Note: the PDK is modified. The flow below ran on IHP SG13G2 with a modified .lib file, in which the cells' delays, pin capacitances and power were randomly rescaled. The results are therefore not those of the original IHP SG13G2. The other PDK files (.lef, .gds, wire RC) are unchanged.

## config.mk

```make
export PLATFORM = ihp-sg13g2
export DESIGN_NAME = mem_bus_arbiter
export DESIGN_NICKNAME = d
export VERILOG_FILES = /design/src/rtl/mem_bus_arbiter.sv
export SDC_FILE = /design/constraint.sdc
export NUM_CORES = 1
export LEC_CHECK = 0
export BUFFER_PORTS_ARGS = -buffer_cell sg13g2_buf_2
export CAP_MARGIN = 25
export CELL_PAD_IN_SITES_DETAIL_PLACEMENT = 2
export CELL_PAD_IN_SITES_GLOBAL_PLACEMENT = 2
export CORE_ASPECT_RATIO = 1.4
export CORE_MARGIN = 18
export CORE_UTILIZATION = 33
export CTS_CLUSTER_SIZE = 4
export DETAILED_ROUTE_END_ITERATION = 16
export LIB_FILES = /design/modified/sg13g2_stdcell_typ_1p20V_25C.lib
export MAX_ROUTING_LAYER = Metal4
export PLACE_DENSITY = 0.92
export SLEW_MARGIN = 10
export SYNTH_ARGS = -nofsm -noshare
export SYNTH_HDL_FRONTEND = slang
export SYNTH_SLANG_ARGS = --single-unit
```

## constraint.sdc

```tcl
create_clock -name Clock -period 2.25 [get_ports Clock]
set_clock_uncertainty 0.1 [all_clocks]
set_input_delay 0.225 -clock Clock [delete_from_list [all_inputs] [get_ports Clock]]
set_output_delay 0.225 -clock Clock [all_outputs]
set_load 0.01 [all_outputs]
```

## src/rtl/mem_bus_arbiter.sv

```systemverilog
// Round-robin arbiter that lets NCORES cores share one external memory bus.
// One transaction at a time: IDLE -> ALE -> ACCESS (WAIT+1 cycles) -> DONE -> IDLE.
module mem_bus_arbiter #(
    parameter int NCORES = 4,
    parameter int DW     = 64,
    parameter int AW     = 64,
    parameter int WAIT   = 2
) (
    input  logic                 Clock,
    input  logic                 nReset,
    input  logic [NCORES-1:0]    Req,
    input  logic [NCORES-1:0]    RnW_in,
    input  logic [NCORES*AW-1:0] Addr_in,
    input  logic [NCORES*DW-1:0] Wdata_in,
    output logic [NCORES-1:0]    Ack,
    output logic [NCORES-1:0]    Grant,
    output logic [DW-1:0]        Rdata,
    output logic [AW-1:0]        Addr,
    output logic [DW-1:0]        Dout,
    input  logic [DW-1:0]        Din,
    output logic                 nALE,
    output logic                 nME,
    output logic                 nOE,
    output logic                 RnW
);

    localparam int IW = (NCORES > 1) ? $clog2(NCORES) : 1;
    localparam logic [3:0] WAIT_C = 4'(WAIT);
    localparam logic [NCORES-1:0] ONE_C = {{(NCORES-1){1'b0}}, 1'b1};

    typedef enum logic [1:0] {
        S_IDLE   = 2'd0,
        S_ALE    = 2'd1,
        S_ACCESS = 2'd2,
        S_DONE   = 2'd3
    } state_t;

    state_t            state_q, state_d;
    logic [IW-1:0]     ptr_q, ptr_d;
    logic [IW-1:0]     gidx_q, gidx_d;
    logic [AW-1:0]     addr_lat_q, addr_lat_d;
    logic [DW-1:0]     wdata_lat_q, wdata_lat_d;
    logic              rnw_lat_q, rnw_lat_d;
    logic [3:0]        cnt_q, cnt_d;
    logic [DW-1:0]     rdata_q, rdata_d;
    logic [IW-1:0]     pick_s;

    logic              nale_q, nale_d, nme_q, nme_d, noe_q, noe_d, rnw_q, rnw_d;
    logic [NCORES-1:0] grant_q, grant_d, ack_q, ack_d;
    logic [AW-1:0]     addr_q, addr_d;
    logic [DW-1:0]     dout_q, dout_d;

    // Search starts just after the last winner and wraps, so every requester is served within NCORES grants.
    function automatic logic [IW-1:0] rr_pick(input logic [NCORES-1:0] req, input logic [IW-1:0] last);
        logic [IW-1:0] pick;
        logic          hit;
        int            idx;
        pick = last;
        hit  = 1'b0;
        for (int k = 1; k <= NCORES; k++) begin
            idx = (int'(last) + k) % NCORES;
            if (!hit && req[idx]) begin
                pick = IW'(idx);
                hit  = 1'b1;
            end
        end
        return pick;
    endfunction

    assign pick_s = rr_pick(Req, ptr_q);

    // State, transaction latches and output registers.
    always_ff @(posedge Clock or negedge nReset) begin
        if (!nReset) begin
            state_q     <= S_IDLE;
            ptr_q       <= IW'(NCORES - 1);
            gidx_q      <= '0;
            addr_lat_q  <= '0;
            wdata_lat_q <= '0;
            rnw_lat_q   <= 1'b1;
            cnt_q       <= 4'd0;
            rdata_q     <= '0;
            nale_q      <= 1'b1;
            nme_q       <= 1'b1;
            noe_q       <= 1'b1;
            rnw_q       <= 1'b1;
            grant_q     <= '0;
            ack_q       <= '0;
            addr_q      <= '0;
            dout_q      <= '0;
        end else begin
            state_q     <= state_d;
            ptr_q       <= ptr_d;
            gidx_q      <= gidx_d;
            addr_lat_q  <= addr_lat_d;
            wdata_lat_q <= wdata_lat_d;
            rnw_lat_q   <= rnw_lat_d;
            cnt_q       <= cnt_d;
            rdata_q     <= rdata_d;
            nale_q      <= nale_d;
            nme_q       <= nme_d;
            noe_q       <= noe_d;
            rnw_q       <= rnw_d;
            grant_q     <= grant_d;
            ack_q       <= ack_d;
            addr_q      <= addr_d;
            dout_q      <= dout_d;
        end
    end

    // Next state; requests are only looked at in IDLE, so the owner may drop Req mid-transaction.
    always_comb begin
        state_d     = state_q;
        ptr_d       = ptr_q;
        gidx_d      = gidx_q;
        addr_lat_d  = addr_lat_q;
        wdata_lat_d = wdata_lat_q;
        rnw_lat_d   = rnw_lat_q;
        cnt_d       = cnt_q;
        rdata_d     = rdata_q;
        case (state_q)
            S_IDLE: begin
                if (|Req) begin
                    gidx_d      = pick_s;
                    addr_lat_d  = Addr_in[int'(pick_s)*AW +: AW];
                    wdata_lat_d = Wdata_in[int'(pick_s)*DW +: DW];
                    rnw_lat_d   = RnW_in[pick_s];
                    state_d     = S_ALE;
                end else begin
                    state_d     = S_IDLE;
                end
            end
            S_ALE: begin
                cnt_d   = 4'd0;
                state_d = S_ACCESS;
            end
            S_ACCESS: begin
                if (cnt_q == WAIT_C) begin
                    state_d = S_DONE;
                    if (rnw_lat_q) begin
                        rdata_d = Din;
                    end else begin
                        rdata_d = rdata_q;
                    end
                end else begin
                    cnt_d = cnt_q + 4'd1;
                end
            end
            S_DONE: begin
                ptr_d   = gidx_q;
                state_d = S_IDLE;
            end
            default: begin
                state_d = S_IDLE;
            end
        endcase
    end

    // Outputs are decoded from the next state so that they are registered and line up with it.
    always_comb begin
        nale_d  = 1'b1;
        nme_d   = 1'b1;
        noe_d   = 1'b1;
        rnw_d   = 1'b1;
        grant_d = '0;
        ack_d   = '0;
        addr_d  = '0;
        dout_d  = '0;
        case (state_d)
            S_ALE: begin
                nale_d  = 1'b0;
                addr_d  = addr_lat_d;
                grant_d = ONE_C << gidx_d;
            end
            S_ACCESS: begin
                nme_d   = 1'b0;
                rnw_d   = rnw_lat_d;
                noe_d   = ~rnw_lat_d;
                addr_d  = addr_lat_d;
                grant_d = ONE_C << gidx_d;
                if (rnw_lat_d) begin
                    dout_d = '0;
                end else begin
                    dout_d = wdata_lat_d;
                end
            end
            S_DONE: begin
                addr_d  = addr_lat_d;
                grant_d = ONE_C << gidx_d;
                ack_d   = ONE_C << gidx_d;
            end
            default: begin
                nale_d  = 1'b1;
            end
        endcase
    end

    assign Ack   = ack_q;
    assign Grant = grant_q;
    assign Rdata = rdata_q;
    assign Addr  = addr_q;
    assign Dout  = dout_q;
    assign nALE  = nale_q;
    assign nME   = nme_q;
    assign nOE   = noe_q;
    assign RnW   = rnw_q;

endmodule

```

## ihp-sg13g2_excerpts/config.mk

```make
# Some lines of ihp-sg13g2/config.mk
# A value set with ?= is a default, which the design's own settings replace.
export DONT_USE_CELLS += \
sg13g2_lgcp_1 \
sg13g2_sighold \
sg13g2_slgcp_1 \
sg13g2_dfrbp_2
export IO_PLACER_V ?= Metal2
export IO_PLACER_H ?= Metal3
export CORE_MARGIN ?= 17.5
export PLACE_DENSITY ?= 0.65
export MIN_ROUTING_LAYER    ?= Metal2
export MAX_ROUTING_LAYER    ?= Metal5
```

## ihp-sg13g2_excerpts/tech.lef

```lef
# Some lines of ihp-sg13g2/lef/sg13g2_tech.lef
LAYER Metal2
  TYPE ROUTING ;
  DIRECTION VERTICAL ;
  PITCH 0.48 ;
  WIDTH 0.20 ;
END Metal2
LAYER Metal3
  TYPE ROUTING ;
  DIRECTION HORIZONTAL ;
  PITCH 0.42 ;
  WIDTH 0.20 ;
END Metal3
LAYER Metal4
  TYPE ROUTING ;
  DIRECTION VERTICAL ;
  PITCH 0.48 ;
  WIDTH 0.20 ;
END Metal4
LAYER Metal5
  TYPE ROUTING ;
  DIRECTION HORIZONTAL ;
  PITCH 0.42 ;
  WIDTH 0.20 ;
END Metal5
# Some lines of ihp-sg13g2/lef/sg13g2_stdcell.lef
SITE CoreSite
  CLASS CORE ;
  SIZE 0.48 BY 3.78 ;
END CoreSite
```

## ihp-sg13g2_excerpts/setRC.tcl

```tcl
# Some lines of ihp-sg13g2/setRC.tcl
# Resistance in kohm and capacitance in pF, per um of wire. Final timing uses extracted values instead.
set_layer_rc -layer Metal2 -resistance 2.53519E-03 -capacitance 1.69121E-04
set_layer_rc -layer Metal3 -resistance 1.54329E-03 -capacitance 1.82832E-04
set_layer_rc -layer Metal4 -resistance 6.31424E-04 -capacitance 1.66454E-04
set_layer_rc -layer Metal5 -resistance 6.84051E-04 -capacitance 8.57431E-05
set_wire_rc -signal -resistance 2.07259E-03 -capacitance 1.73072E-04
set_wire_rc -clock -resistance 2.48603E-03 -capacitance 1.44812E-04
```

## ihp-sg13g2_excerpts/modified/cells.lib

```liberty
/* modified .lib (not the original values) */
/* Excerpt of the modified library that the flow read. It holds, for a selection of cell families,
   the type with the most total area after synthesis of run 1. Some cells of the worst setup path
   after layout of run 1 are included. Delay tables are given for some arcs of that path, cut to the
   rows and columns near its slews and loads. Of an arc's conditions, only those that set its delay
   on the path are kept. The other tables are samples, cut to their first index points. Other cells,
   attributes and tables are omitted. */
/* /design/modified/sg13g2_stdcell_typ_1p20V_25C.lib (modified) */
library (sg13g2_stdcell_typ_1p20V_25C) {
  delay_model : table_lookup;
  capacitive_load_unit (1,pf);
  leakage_power_unit : "1pW";
  time_unit : "1ns";
  voltage_unit : "1V";
  input_threshold_pct_fall : 50;
  input_threshold_pct_rise : 50;
  nom_voltage : 1.2;
  output_threshold_pct_fall : 50;
  output_threshold_pct_rise : 50;
  slew_lower_threshold_pct_fall : 20;
  slew_lower_threshold_pct_rise : 20;
  slew_upper_threshold_pct_fall : 80;
  slew_upper_threshold_pct_rise : 80;
  power_lut_template (POWER_7x7ds1) {
    variable_1 : input_transition_time;
    variable_2 : total_output_net_capacitance;
  }
  lu_table_template (TIMING_DELAY_7x7ds1) {
    variable_1 : input_net_transition;
    variable_2 : total_output_net_capacitance;
  }
  power_lut_template (passive_POWER_7x1ds1) {
    variable_1 : input_transition_time;
  }
  cell (sg13g2_a221oi_1) {
    area : 14.5152;
    cell_leakage_power : 328.34;
    pin (Y) {
      direction : "output";
      function : "!((A1*A2)+(B1*B2)+C1)";
      max_capacitance : 0.3;
      timing () {
        related_pin : "C1";
        timing_sense : negative_unate;
        timing_type : combinational;
        when : "(!A1 * !A2 * B1 * !B2)";
        cell_rise (TIMING_DELAY_7x7ds1) {
          index_1 ("0.0966, 0.174");
          index_2 ("0.001, 0.0234");
          values ( \
            "0.0910181, 0.265384", \
            "0.111478, 0.298092" \
          );
        }
      }
      internal_power () {
        related_pin : "C1";
        rise_power (POWER_7x7ds1) {
          index_1 ("0.0186, 0.0966");
          index_2 ("0.001, 0.0234");
          values ( \
            "0.00364231, 0.00394769", \
            "0.00350227, 0.00371412" \
          );
        }
      }
    }
    pin (A1) {
      direction : "input";
      capacitance : 0.0033522;
    }
    pin (A2) {
      direction : "input";
      capacitance : 0.00339279;
    }
    pin (B1) {
      direction : "input";
      capacitance : 0.00330472;
    }
    pin (B2) {
      direction : "input";
      capacitance : 0.00341327;
    }
    pin (C1) {
      direction : "input";
      capacitance : 0.00322717;
    }
  }
  cell (sg13g2_and3_2) {
    area : 12.7008;
    cell_leakage_power : 284.766;
    pin (X) {
      direction : "output";
      function : "(A*B*C)";
      max_capacitance : 0.6;
      timing () {
        related_pin : "A";
        timing_sense : positive_unate;
        timing_type : combinational;
        cell_rise (TIMING_DELAY_7x7ds1) {
          index_1 ("0.0186, 0.0966");
          index_2 ("0.001, 0.0468");
          values ( \
            "0.107577, 0.192613", \
            "0.140819, 0.226496" \
          );
        }
      }
    }
    pin (A) {
      direction : "input";
      capacitance : 0.00326971;
    }
    pin (B) {
      direction : "input";
      capacitance : 0.00323067;
    }
    pin (C) {
      direction : "input";
      capacitance : 0.00323564;
    }
  }
  cell (sg13g2_buf_1) {
    area : 7.2576;
    pin (X) {
      direction : "output";
      function : "A";
      max_capacitance : 0.3;
      timing () {
        related_pin : "A";
        timing_sense : positive_unate;
        timing_type : combinational;
        cell_rise (TIMING_DELAY_7x7ds1) {
          index_1 ("0.0966, 0.174, 0.3294, 0.6408");
          index_2 ("0.039, 0.0648, 0.108");
          values ( \
            "0.252666, 0.346744, 0.504381", \
            "0.280789, 0.375025, 0.532452", \
            "0.322504, 0.416314, 0.573556", \
            "0.382673, 0.476364, 0.633022" \
          );
        }
      }
    }
    pin (A) {
      direction : "input";
      capacitance : 0.0026708;
    }
  }
  cell (sg13g2_buf_8) {
    area : 23.5872;
    cell_leakage_power : 845.082;
    pin (X) {
      direction : "output";
      function : "A";
      max_capacitance : 2.4;
    }
    pin (A) {
      direction : "input";
      capacitance : 0.0101076;
    }
  }
  cell (sg13g2_dfrbpq_1) {
    area : 48.9888;
    cell_leakage_power : 796.405;
    pin (Q) {
      direction : "output";
      function : "IQ";
      max_capacitance : 0.3;
      timing () {
        related_pin : "CLK";
        timing_sense : non_unate;
        timing_type : rising_edge;
        cell_fall (TIMING_DELAY_7x7ds1) {
          index_1 ("0.0186, 0.0966");
          index_2 ("0.0234, 0.039, 0.0648");
          values ( \
            "0.261398, 0.304664, 0.376074", \
            "0.308566, 0.352004, 0.423376" \
          );
        }
      }
    }
    pin (CLK) {
      direction : "input";
      capacitance : 0.00315744;
      internal_power () {
        rise_power (passive_POWER_7x1ds1) {
          index_1 ("0.0186, 0.0966, 0.174");
          values ( \
            "0.00927931, 0.00895482, 0.008977" \
          );
        }
      }
    }
    pin (D) {
      direction : "input";
      capacitance : 0.00161837;
    }
    pin (RESET_B) {
      direction : "input";
      capacitance : 0.00579879;
    }
    ff (IQ,IQN) {
      clear : "RESET_B'";
      clocked_on : "CLK";
      next_state : "D";
    }
  }
  cell (sg13g2_inv_1) {
    area : 5.4432;
    cell_leakage_power : 106.475;
    pin (Y) {
      direction : "output";
      function : "!(A)";
      max_capacitance : 0.3;
    }
    pin (A) {
      direction : "input";
      capacitance : 0.00395708;
    }
  }
  cell (sg13g2_inv_8) {
    area : 18.144;
    pin (Y) {
      direction : "output";
      function : "!(A)";
      max_capacitance : 2.4;
      timing () {
        related_pin : "A";
        timing_sense : negative_unate;
        timing_type : combinational;
        cell_rise (TIMING_DELAY_7x7ds1) {
          index_1 ("0.0186, 0.0966");
          index_2 ("0.001, 0.1872");
          values ( \
            "0.0197614, 0.1024", \
            "0.03636, 0.153688" \
          );
        }
      }
    }
    pin (A) {
      direction : "input";
      capacitance : 0.030982;
    }
  }
  cell (sg13g2_mux2_1) {
    area : 18.144;
    cell_leakage_power : 298.07;
    pin (X) {
      direction : "output";
      function : "(!S*A0)+(S*A1)";
      max_capacitance : 0.3;
      timing () {
        related_pin : "A0";
        timing_sense : positive_unate;
        timing_type : combinational;
        cell_rise (TIMING_DELAY_7x7ds1) {
          index_1 ("0.0186, 0.0966");
          index_2 ("0.001, 0.0234");
          values ( \
            "0.107312, 0.203237", \
            "0.155551, 0.251927" \
          );
        }
      }
      internal_power () {
        related_pin : "S";
        rise_power (POWER_7x7ds1) {
          index_1 ("0.0186, 0.0966");
          index_2 ("0.001, 0.0234");
          values ( \
            "0.00580913, 0.00605272", \
            "0.00575068, 0.00598191" \
          );
        }
      }
    }
    pin (A0) {
      direction : "input";
      capacitance : 0.0035313;
    }
    pin (A1) {
      direction : "input";
      capacitance : 0.00366345;
    }
    pin (S) {
      direction : "input";
      capacitance : 0.00641389;
    }
  }
  cell (sg13g2_nand2_2) {
    area : 10.8864;
    pin (Y) {
      direction : "output";
      function : "!(A*B)";
      max_capacitance : 0.6;
      timing () {
        related_pin : "A";
        timing_sense : negative_unate;
        timing_type : combinational;
        cell_fall (TIMING_DELAY_7x7ds1) {
          index_1 ("0.174, 0.3294");
          index_2 ("0.001, 0.0468");
          values ( \
            "0.0677145, 0.230544", \
            "0.0854958, 0.293907" \
          );
        }
      }
    }
    pin (A) {
      direction : "input";
      capacitance : 0.00721319;
    }
    pin (B) {
      direction : "input";
      capacitance : 0.00736994;
    }
  }
  cell (sg13g2_nand3b_1) {
    area : 12.7008;
    cell_leakage_power : 252.905;
    pin (Y) {
      direction : "output";
      function : "!(!A_N*B*C)";
      max_capacitance : 0.3;
    }
    pin (A_N) {
      direction : "input";
      capacitance : 0.0028671;
    }
    pin (B) {
      direction : "input";
      capacitance : 0.00383529;
    }
    pin (C) {
      direction : "input";
      capacitance : 0.00385689;
    }
  }
  cell (sg13g2_nor2_2) {
    area : 10.8864;
    pin (Y) {
      direction : "output";
      function : "!(A+B)";
      max_capacitance : 0.3;
      timing () {
        related_pin : "B";
        timing_sense : negative_unate;
        timing_type : combinational;
        cell_rise (TIMING_DELAY_7x7ds1) {
          index_1 ("0.0966, 0.174");
          index_2 ("0.0234, 0.039, 0.0648");
          values ( \
            "0.149231, 0.201516, 0.285863", \
            "0.181007, 0.237916, 0.324586" \
          );
        }
      }
    }
    pin (A) {
      direction : "input";
      capacitance : 0.00568725;
    }
    pin (B) {
      direction : "input";
      capacitance : 0.00549223;
    }
  }
  cell (sg13g2_nor4_2) {
    area : 21.7728;
    cell_leakage_power : 283.34;
    pin (Y) {
      direction : "output";
      function : "!(A+B+C+D)";
      max_capacitance : 0.6;
    }
    pin (A) {
      direction : "input";
      capacitance : 0.0056437;
    }
    pin (B) {
      direction : "input";
      capacitance : 0.00560282;
    }
    pin (C) {
      direction : "input";
      capacitance : 0.00555862;
    }
    pin (D) {
      direction : "input";
      capacitance : 0.00542329;
    }
  }
  cell (sg13g2_o21ai_1) {
    area : 9.072;
    cell_leakage_power : 192.493;
    pin (Y) {
      direction : "output";
      function : "!((A1+A2)*B1)";
      max_capacitance : 0.3;
      timing () {
        related_pin : "A1";
        timing_sense : negative_unate;
        timing_type : combinational;
        cell_rise (TIMING_DELAY_7x7ds1) {
          index_1 ("0.0186, 0.0966, 0.174");
          index_2 ("0.001, 0.0234");
          values ( \
            "0.0969202, 0.324259", \
            "0.138255, 0.371246", \
            "0.165132, 0.411459" \
          );
        }
      }
    }
    pin (A1) {
      direction : "input";
      capacitance : 0.00387728;
    }
    pin (A2) {
      direction : "input";
      capacitance : 0.00384169;
    }
    pin (B1) {
      direction : "input";
      capacitance : 0.00369107;
    }
  }
  cell (sg13g2_or2_1) {
    area : 9.072;
    cell_leakage_power : 207.96;
    pin (X) {
      direction : "output";
      function : "(A+B)";
      max_capacitance : 0.3;
      timing () {
        related_pin : "A";
        timing_sense : positive_unate;
        timing_type : combinational;
        cell_rise (TIMING_DELAY_7x7ds1) {
          index_1 ("0.0186, 0.0966");
          index_2 ("0.001, 0.0234");
          values ( \
            "0.0636944, 0.138245", \
            "0.105689, 0.180832" \
          );
        }
      }
    }
    pin (A) {
      direction : "input";
      capacitance : 0.00350563;
    }
    pin (B) {
      direction : "input";
      capacitance : 0.00326191;
    }
  }
  cell (sg13g2_xor2_1) {
    area : 14.5152;
    cell_leakage_power : 386.268;
    pin (X) {
      direction : "output";
      function : "(A^B)";
      max_capacitance : 0.3;
      timing () {
        related_pin : "A";
        timing_sense : non_unate;
        timing_type : combinational;
        cell_rise (TIMING_DELAY_7x7ds1) {
          index_1 ("0.0186, 0.0966, 0.174");
          index_2 ("0.001, 0.0234, 0.039");
          values ( \
            "0.0669479, 0.21736, 0.320378", \
            "0.0995671, 0.255094, 0.358447", \
            "0.119529, 0.286858, 0.391076" \
          );
        }
      }
    }
    pin (A) {
      direction : "input";
      capacitance : 0.00821574;
    }
    pin (B) {
      direction : "input";
      capacitance : 0.00734392;
    }
  }
}
```

The following results are with the modified .lib, not the original.
* Use of the excerpt's cells after synthesis of run 1 *
instances and area
  cell              number  area of all instances (µm²)
  dfrbpq_1          343     16803.2
  mux2_1            323     5860.5
  a221oi_1          193     2801.4
  inv_1             458     2493.0
  nand3b_1          129     1638.4
  nor4_2            48      1045.1
  buf_8             38      896.3
  buf_1             12      87.1
  o21ai_1           6       54.4
  nor2_2            4       43.5
  nand2_2           3       32.7
  inv_8             1       18.1
  or2_1             2       18.1
  xor2_1            1       14.5
  and3_2            1       12.7
  other types (18)  464     4770.0
  total             2026    36589.1

* Cell delays on the worst setup path of the routed design of run 1 *
Extracted parasitics: loads include the wires, and delays are computed at the effective capacitance, not at the whole load.

launch
  path kind = register -> register
  launch clock arrival = 0.4766 ns

arcs
  cell      pins    edges       wire delay to the input (ns)  slew at the input (ns)  fanout  load capacitance (pF)  cell delay (ns)  output arrival (ns)
  dfrbpq_1  CLK->Q  rise->fall  0.0000                        0.0302                  4       0.0292                 0.2845           0.7611
  nor2_2    B->Y    fall->rise  0.0001                        0.1190                  6       0.0432                 0.2250           0.9862
  nand2_2   A->Y    rise->fall  0.0012                        0.2191                  1       0.0126                 0.1172           1.1046
  buf_8     A->X    fall->fall  0.0001                        0.0872                  2       0.0531                 0.1488           1.2535
  inv_8     A->Y    fall->rise  0.0027                        0.0475                  6       0.0331                 0.0423           1.2985
  buf_2     A->X    rise->rise  0.0001                        0.0343                  7       0.0909                 0.2527           1.5512
  buf_1     A->X    rise->rise  0.0062                        0.2501                  8       0.0537                 0.3541           1.9116
  nor2_1    B->Y    rise->fall  0.0013                        0.2930                  2       0.0292                 0.2388           2.1517
  a221oi_1  C1->Y   fall->rise  0.0006                        0.1694                  1       0.0203                 0.2704           2.4227

end of the path
  data arrival time = 2.4234 ns
  required time = 2.3757 ns
  setup slack = -0.0478 ns

The following results are with the modified .lib, not the original.
==> results of run 1 <==
-- where the power goes --
group / switching, mW / total [mW] / internal (mW)
clock: 3.40 / 7.54 / 4.13
combinational: 9.42 / 14.2 / 4.79
sequential: 1.27 / 11.7 / 10.4
total: 14.1 / 33.4 / 19.3
-- how the worst max path moves through the flow --
stage / startpoint / endpoint / slack, ns / depth (start not counted)
after floorplan: ptr_q[1] / wdata_lat_q[3] / 0.57 / 8
after global placement: ptr_q[1] / Addr[26] / 0.06 / 7
after detailed placement: Req[1] / addr_lat_q[41] / -0.22 / 11
after CTS: state_q[1] / addr_lat_q[63] / -0.002 / 9
after global routing: ptr_q[0] / wdata_lat_q[22] / -0.15 / 8
final: state_q[1] / wdata_lat_q[45] / -0.05 / 8
-- cell usage in the layout, fill, tap and decap left out, types with 119 or more instances in the layout --
cell / n
a21oi_1: 133
a221oi_1: 193
buf_1: 204
buf_16: 119
buf_2: 876
dfrbpq_1: 341
dlygate4sd3_1: 202
inv_1: 458
mux2_1: 310
nand3b_1: 129
-- metal layers --
layer / wire length (microns) / up-vias / GRT usage [%]
Metal5: 0 / - / -
Metal1: - / 9835 / -
Metal4: 16000 / 0 / 1.33
Metal2: 89800 / 12300 / 40.0
Metal3: 78500 / 1519 / 24.3
-- cell families (layout without fill, tap and decap cells) --
logic type	Yosys count	after routing	synth area share, %
AND/OR/NAND/NOR	371	371	11.6
other	0	2	0
XOR/XNOR	1	1	0.0397
buffers and inverters	647	1970	15.0
multiplexers	323	323	16.0
AO/OA/AOI/OAI	341	341	11.4
flip-flops	343	343	45.9
-- final cells by class --
| cell class | count | share of cell area [%] |
|---|---|---|
| Sequential cell | 343 | 31.1 |
| Antenna cell | 2 | 0.0201 |
| Timing Repair Buffer | 1395 | 27.9 |
| Inverter | 461 | 4.68 |
| Clock buffer | 114 | 9.50 |
| Multi-Input combinational cell | 1036 | 26.7 |
-- stage by stage --
stage	worst slack [ns]	std cells	setup TNS, ns	hold WS (ns)
global route	-0.154	3351	-1.65	-0.0238
finish	-0.0478	3351	-0.161	0.0686
global placement	0.0627	3009	0	0.257
floorplan	0.571	2026	0	0.246
CTS	-0.00156	3320	-0.00156	0.000615
detailed placement	-0.223	3013	-5.66	0.268
-- what timing repair did --
action,in CTS,in global routing
hold buffers,189,13
gates resized for setup,15,90
pin swaps,4,35
setup endpoints to repair,107,163
setup buffers,4,17
hold endpoints to repair,109,15
-- registers in the layout (all words and copies together), names as in the netlist, 4 cells and up --
register and cells:
Grant 4, wdata_lat_q 64, Ack 4, Rdata 64
Dout 64, addr_lat_q 64, Addr 64, cnt_q 4
-- worst reg2reg max path, stage delays in order, from the launching register on --
cell and delay (ns):
dfrbpq_1 0.28, nor2_2 0.23, nand2_2 0.12, buf_8 0.15, inv_8 0.04, buf_2 0.25, buf_1 0.36, nor2_1 0.24
a221oi_1 0.27
==> metrics, run 1 <==
first-pass GRT wire length=237 mm; area grow syn2layout=47.7%; Power, Total=33.4 mW; worst path required time=2.38 ns; run status=finished, violations left; drt via density=7.05; footprint of the multi-input gates=14500 sq um; root buffer cell=buf_16; worst-path fanout max=8; Slew @ Worst Pin=0.423 ns; largest net degree at the start of global routing=17; Synth Area per Inst=18.1 sq um; detailed placer's ending HPWL=112 mm; Critical R2R Capture=wdata_lat_q[45]; Yosys reg bits=343; DRT iter0 DRCs=2484; routed wire length=184 mm; pins over their fanout limit=1; leak pwr=5080 nW; global-route usage over all layers=22.1%; area share of the largest cell type after synthesis=45.9%; die area=136000 sq um; Worst Setup Start Kind=flip-flop; Period minus WS final=2.30 ns; # setup viols final=7; core area=109000 sq um; Bufs on Longest Clock Path=3; Final Wtd Congestion=0.859; Synthesized Nets=2612; WL per Instance=55.0 microns; buffer and inverter count on the worst path=4; Die Y=430 microns; Clock Sinks=343; DRC=0; R2R setup slack=-0.05 ns; fraction of layout cells with a size suffix above 1=35.7%; Post-Syn Area=36600 sq um; hold depth=4; crit end category=flip-flop; PD cells=618 nW/um^2; vias in the first global route=23400; IO Port Bufs=789; yosys warns=1; CTS tree=done; fillers=6617; most instantiated library cell after synthesis=inv_1; HP Class=in2reg; worst vdd ir=15.6 mV; Die Width=317 microns; Final Util=49.4%; Top Ports=790; grt ovf=0; initial antenna violation count=2; Mapped Cells=2026; slowest CP cell=buf_1; f_max=435 MHz; Synth top cells by count=inv_1 (458), dfrbpq_1 (343), mux2_1 (323); crit path DAT=2.42 ns; critical path cell sequence=nor2_2 -> nand2_2 -> buf_8 -> inv_8 -> buf_2 -> buf_1 -> nor2_1 -> a221oi_1; Nets=3926; number of CTS-inserted buffers=103; largest area contributor in the netlist=dfrbpq_1; WHS Endpoint=wdata_lat_q[46]; Yosys cell types=33; final hold violations=0; R2R depth=8; failing checks=fanout limit, setup timing; placed cell areas=44800 sq um; RSZ-0062 raised after global routing=yes; Final Max Slew Viols=0; FF+latch area=16800 sq um; RR Startpoint=state_q[1]; worst skew pair latency=0.49 ns; Synth Flop Type=dfrbpq_1; htree depth=4; final setup margin=-0.0478 ns; initial core utilization=33.5%; post-route ant nets=0; site row count=103; Max stage delay on crit path=0.35 ns; via count=23600; headroom to the max-slew limit=83.1%; Synth area leaders=dfrbpq_1 (46%), mux2_1 (16%), a221oi_1 (7.7%); Pre-antenna DRT Iters=5; register area share after synthesis=45.9%; Hold Crit Start=Wdata_in[46]; worst setup path class=reg2reg; Tapcells=0; delay-heaviest family, CP=buffers and inverters; cell area after layout=54000 sq um; Final period util=102%; max cap viols=0; Worst-path clk slew=0.03 ns
(Power assumes the default switching activity.)
==> run 2: changes to the inputs <==
--- a/config.mk
+++ b/config.mk
@@ -7,7 +7,7 @@
 export LEC_CHECK = 0
 export BUFFER_PORTS_ARGS = -buffer_cell sg13g2_buf_2
 export CAP_MARGIN = 25
-export CELL_PAD_IN_SITES_DETAIL_PLACEMENT = 2
+export CELL_PAD_IN_SITES_DETAIL_PLACEMENT = 1
 export CELL_PAD_IN_SITES_GLOBAL_PLACEMENT = 2
 export CORE_ASPECT_RATIO = 1.4
 export CORE_MARGIN = 18
The following results are with the modified .lib, not the original.
==> run 2 against run 1 <==
The flow still finishes with violations (fanout limit, setup timing); clock power shrank 2%; register-to-register slack about the same; count of clock-buffer cells in the layout unchanged; routed wire length decreased by 16%; sequential share of layout area down 0.38 points; global-route usage is 3.3 points lower; sequential power barely moved; first-iteration DRC count shrank 27%; non-clock buffer count increased by 66; worst setup slack lost 0.011 ns; maximum frequency fell by 0.47%; hold slack worse by 0.0089 ns; critical endpoint is now Dout[0]; largest power group unchanged; highest routed layer unchanged.
==> metrics, run 2 (synthesized netlist as in run 1, its figures left out) <==
# setup viols final=1 (-6); run status=finished, violations left; WL per Instance=45.1 microns (-18%); placed cell areas=44800 sq um (unchanged); number of diodes=0 (-2); Final Wtd Congestion=0.859 (unchanged); final hold violations=0 (unchanged); Die Width=317 microns (unchanged); f_max=433 MHz (-0.47%); Worst Setup Start Kind=flip-flop; Clock Sinks=343 (unchanged); Setup WS pre-CTS=-0.153 ns (+0.0695 ns); final setup margin=-0.0587 ns (-0.0110 ns); site row count=103 (unchanged); commonest non-fill, non-tap cell in the layout=buf_2; fin cells=3415 (+1.9%); Final period util=103% (+0.49 points); fraction of layout cells with a size suffix above 1=34.0% (-1.6 points); htree depth=4 (unchanged); failing checks=fanout limit, setup timing; root buffer cell=buf_16; R2R setup slack=-0.06 ns (about the same); core area=109000 sq um (unchanged); Hold WS=0.0597 ns (-0.00890 ns); Tapcells=0 (unchanged); Bufs on Longest Clock Path=3 (unchanged); commonest non-fill, non-tap cells in the layout=buf_2 (889), inv_1 (458), dfrbpq_1 (341), mux2_1 (321), dlygate4sd3_1 (278); area grow syn2layout=49.5%; Period minus WS final=2.31 ns (+0.0110 ns); largest net degree at the start of global routing=17 (unchanged); Nets=3992 (+1.7%); Max stage delay on crit path=0.33 ns (-0.02 ns); DRT iter0 DRCs=1804 (-27%); placed instance count=3013 (unchanged); Top Ports=790 (unchanged); RSZ-0062 raised after global routing=yes; detailed placer's ending HPWL=98.7 mm (-12%); first-pass GRT wire length=205 mm (-14%); HP Class=in2reg; max cap viols=0 (unchanged); cell area after layout=54700 sq um (+1.2%); crit path DAT=2.43 ns (about the same); Slew @ Worst Pin=0.447 ns (+0.0235 ns); worst-path fanout max=8 (unchanged); Pre-antenna DRT Iters=5 (unchanged); slowest CP cell=nor4_1; global-route usage over all layers=18.8% (-3.3 points); worst path required time=2.37 ns (about the same); PD cells=580 nW/um^2 (-6.2%); CTS tree=done; worst setup path class=reg2reg; Die Y=430 microns (unchanged); number of CTS-inserted buffers=103 (unchanged); crit end category=flip-flop; DRC=0 (unchanged); leak pwr=4630 nW (-8.8%); critical path cell sequence=nand2_2 -> nand3_1 -> a21oi_2 -> buf_8 -> mux2_1 -> buf_8 -> buf_8 -> buf_2 -> nor4_1; Final Max Slew Viols=0 (unchanged); grt ovf=0 (unchanged); post-route ant nets=0 (unchanged); worst vdd ir=13.8 mV (-12%); drt via density=6.52 (-7.6%); die area=136000 sq um (unchanged); initial antenna violation count=0 (-2); via count=22300 (-5.8%); routed wire length=154 mm (-16%); worst skew pair latency=0.49 ns (about the same); pins over their fanout limit=1 (unchanged); Final Util=50.0% (+0.61 points); Worst-path clk slew=0.03 ns (about the same); Most common cell on crit path=buf_8; IO Port Bufs=789 (unchanged); headroom to the max-slew limit=82.2% (-0.94 points); vias in the first global route=22400 (-4.4%); initial core utilization=33.5% (unchanged)
## run 2: cell count changes in the layout (fill, tap and decap cells not counted), moves of 5 or more
cell	change
nor4_2	-5
mux2_2	-11
buf_8	-13
buf_2	+13
dlygate4sd3_1	+76
mux2_1	+11
buf_4	-10
nor4_1	+5
## run 2: layout make-up
cell class	count	area, sq um
Clock buffer	114	5130
Timing Repair Buffer	1461	15900
Sequential cell	343	16800
Inverter	461	2530
Multi-Input combinational cell	1036	14400
Fill cell	7194	54600
## run 2: final timing paths
path,startpoint,to,cells past startpoint
worst max-delay path,ptr_q[0],Dout[0],9
worst min-delay path,Addr_in[44],addr_lat_q[44],4
worst max register to register,ptr_q[0],Dout[0],9
worst min register to register,addr_lat_q[8],Addr[8],2
max in group asynchronous,nReset,Rdata[45],4
min in group asynchronous,nReset,addr_lat_q[54],2
## run 2: report_power, final
group / total [mW] / internal [mW] / switching [mW]
sequential: 11.4 / 10.4 / 1.04
clock: 7.39 / 4.13 / 3.25
combinational: 12.9 / 4.61 / 8.29
## run 2: repair_timing
item,in CTS,in global routing
resized for setup,6,29
pin swaps,2,8
endpoints found under the setup margin,34,55
hold buffers,273,5
setup buffers,3,7
hold endpoints to repair,169,6
## run 2: worst max-delay path, delay by kind of cell, from the launching register on
family / cells / cell delay (ns)
AO/OA/AOI/OAI: 1 / 0.19
buffers and inverters: 4 / 0.66
flip-flops: 1 / 0.28
AND/OR/NAND/NOR: 3 / 0.53
multiplexers: 1 / 0.28
## run 2: metal layers
metal	vias to the layer above	track usage [%]	wire, microns
Metal1	9965	-	-
Metal2	11100	33.0	75000
Metal3	1164	21.0	66600
Metal4	0	1.71	12400
Metal5	-	-	0
## run 2: stage by stage
step	TNS, ns	power, mW
finish	-0.0587	31.7
global route	-0.381	33.0
CTS	0	30.6
detailed placement	-2.76	22.9
global placement	0	22.2
floorplan	0	18.7
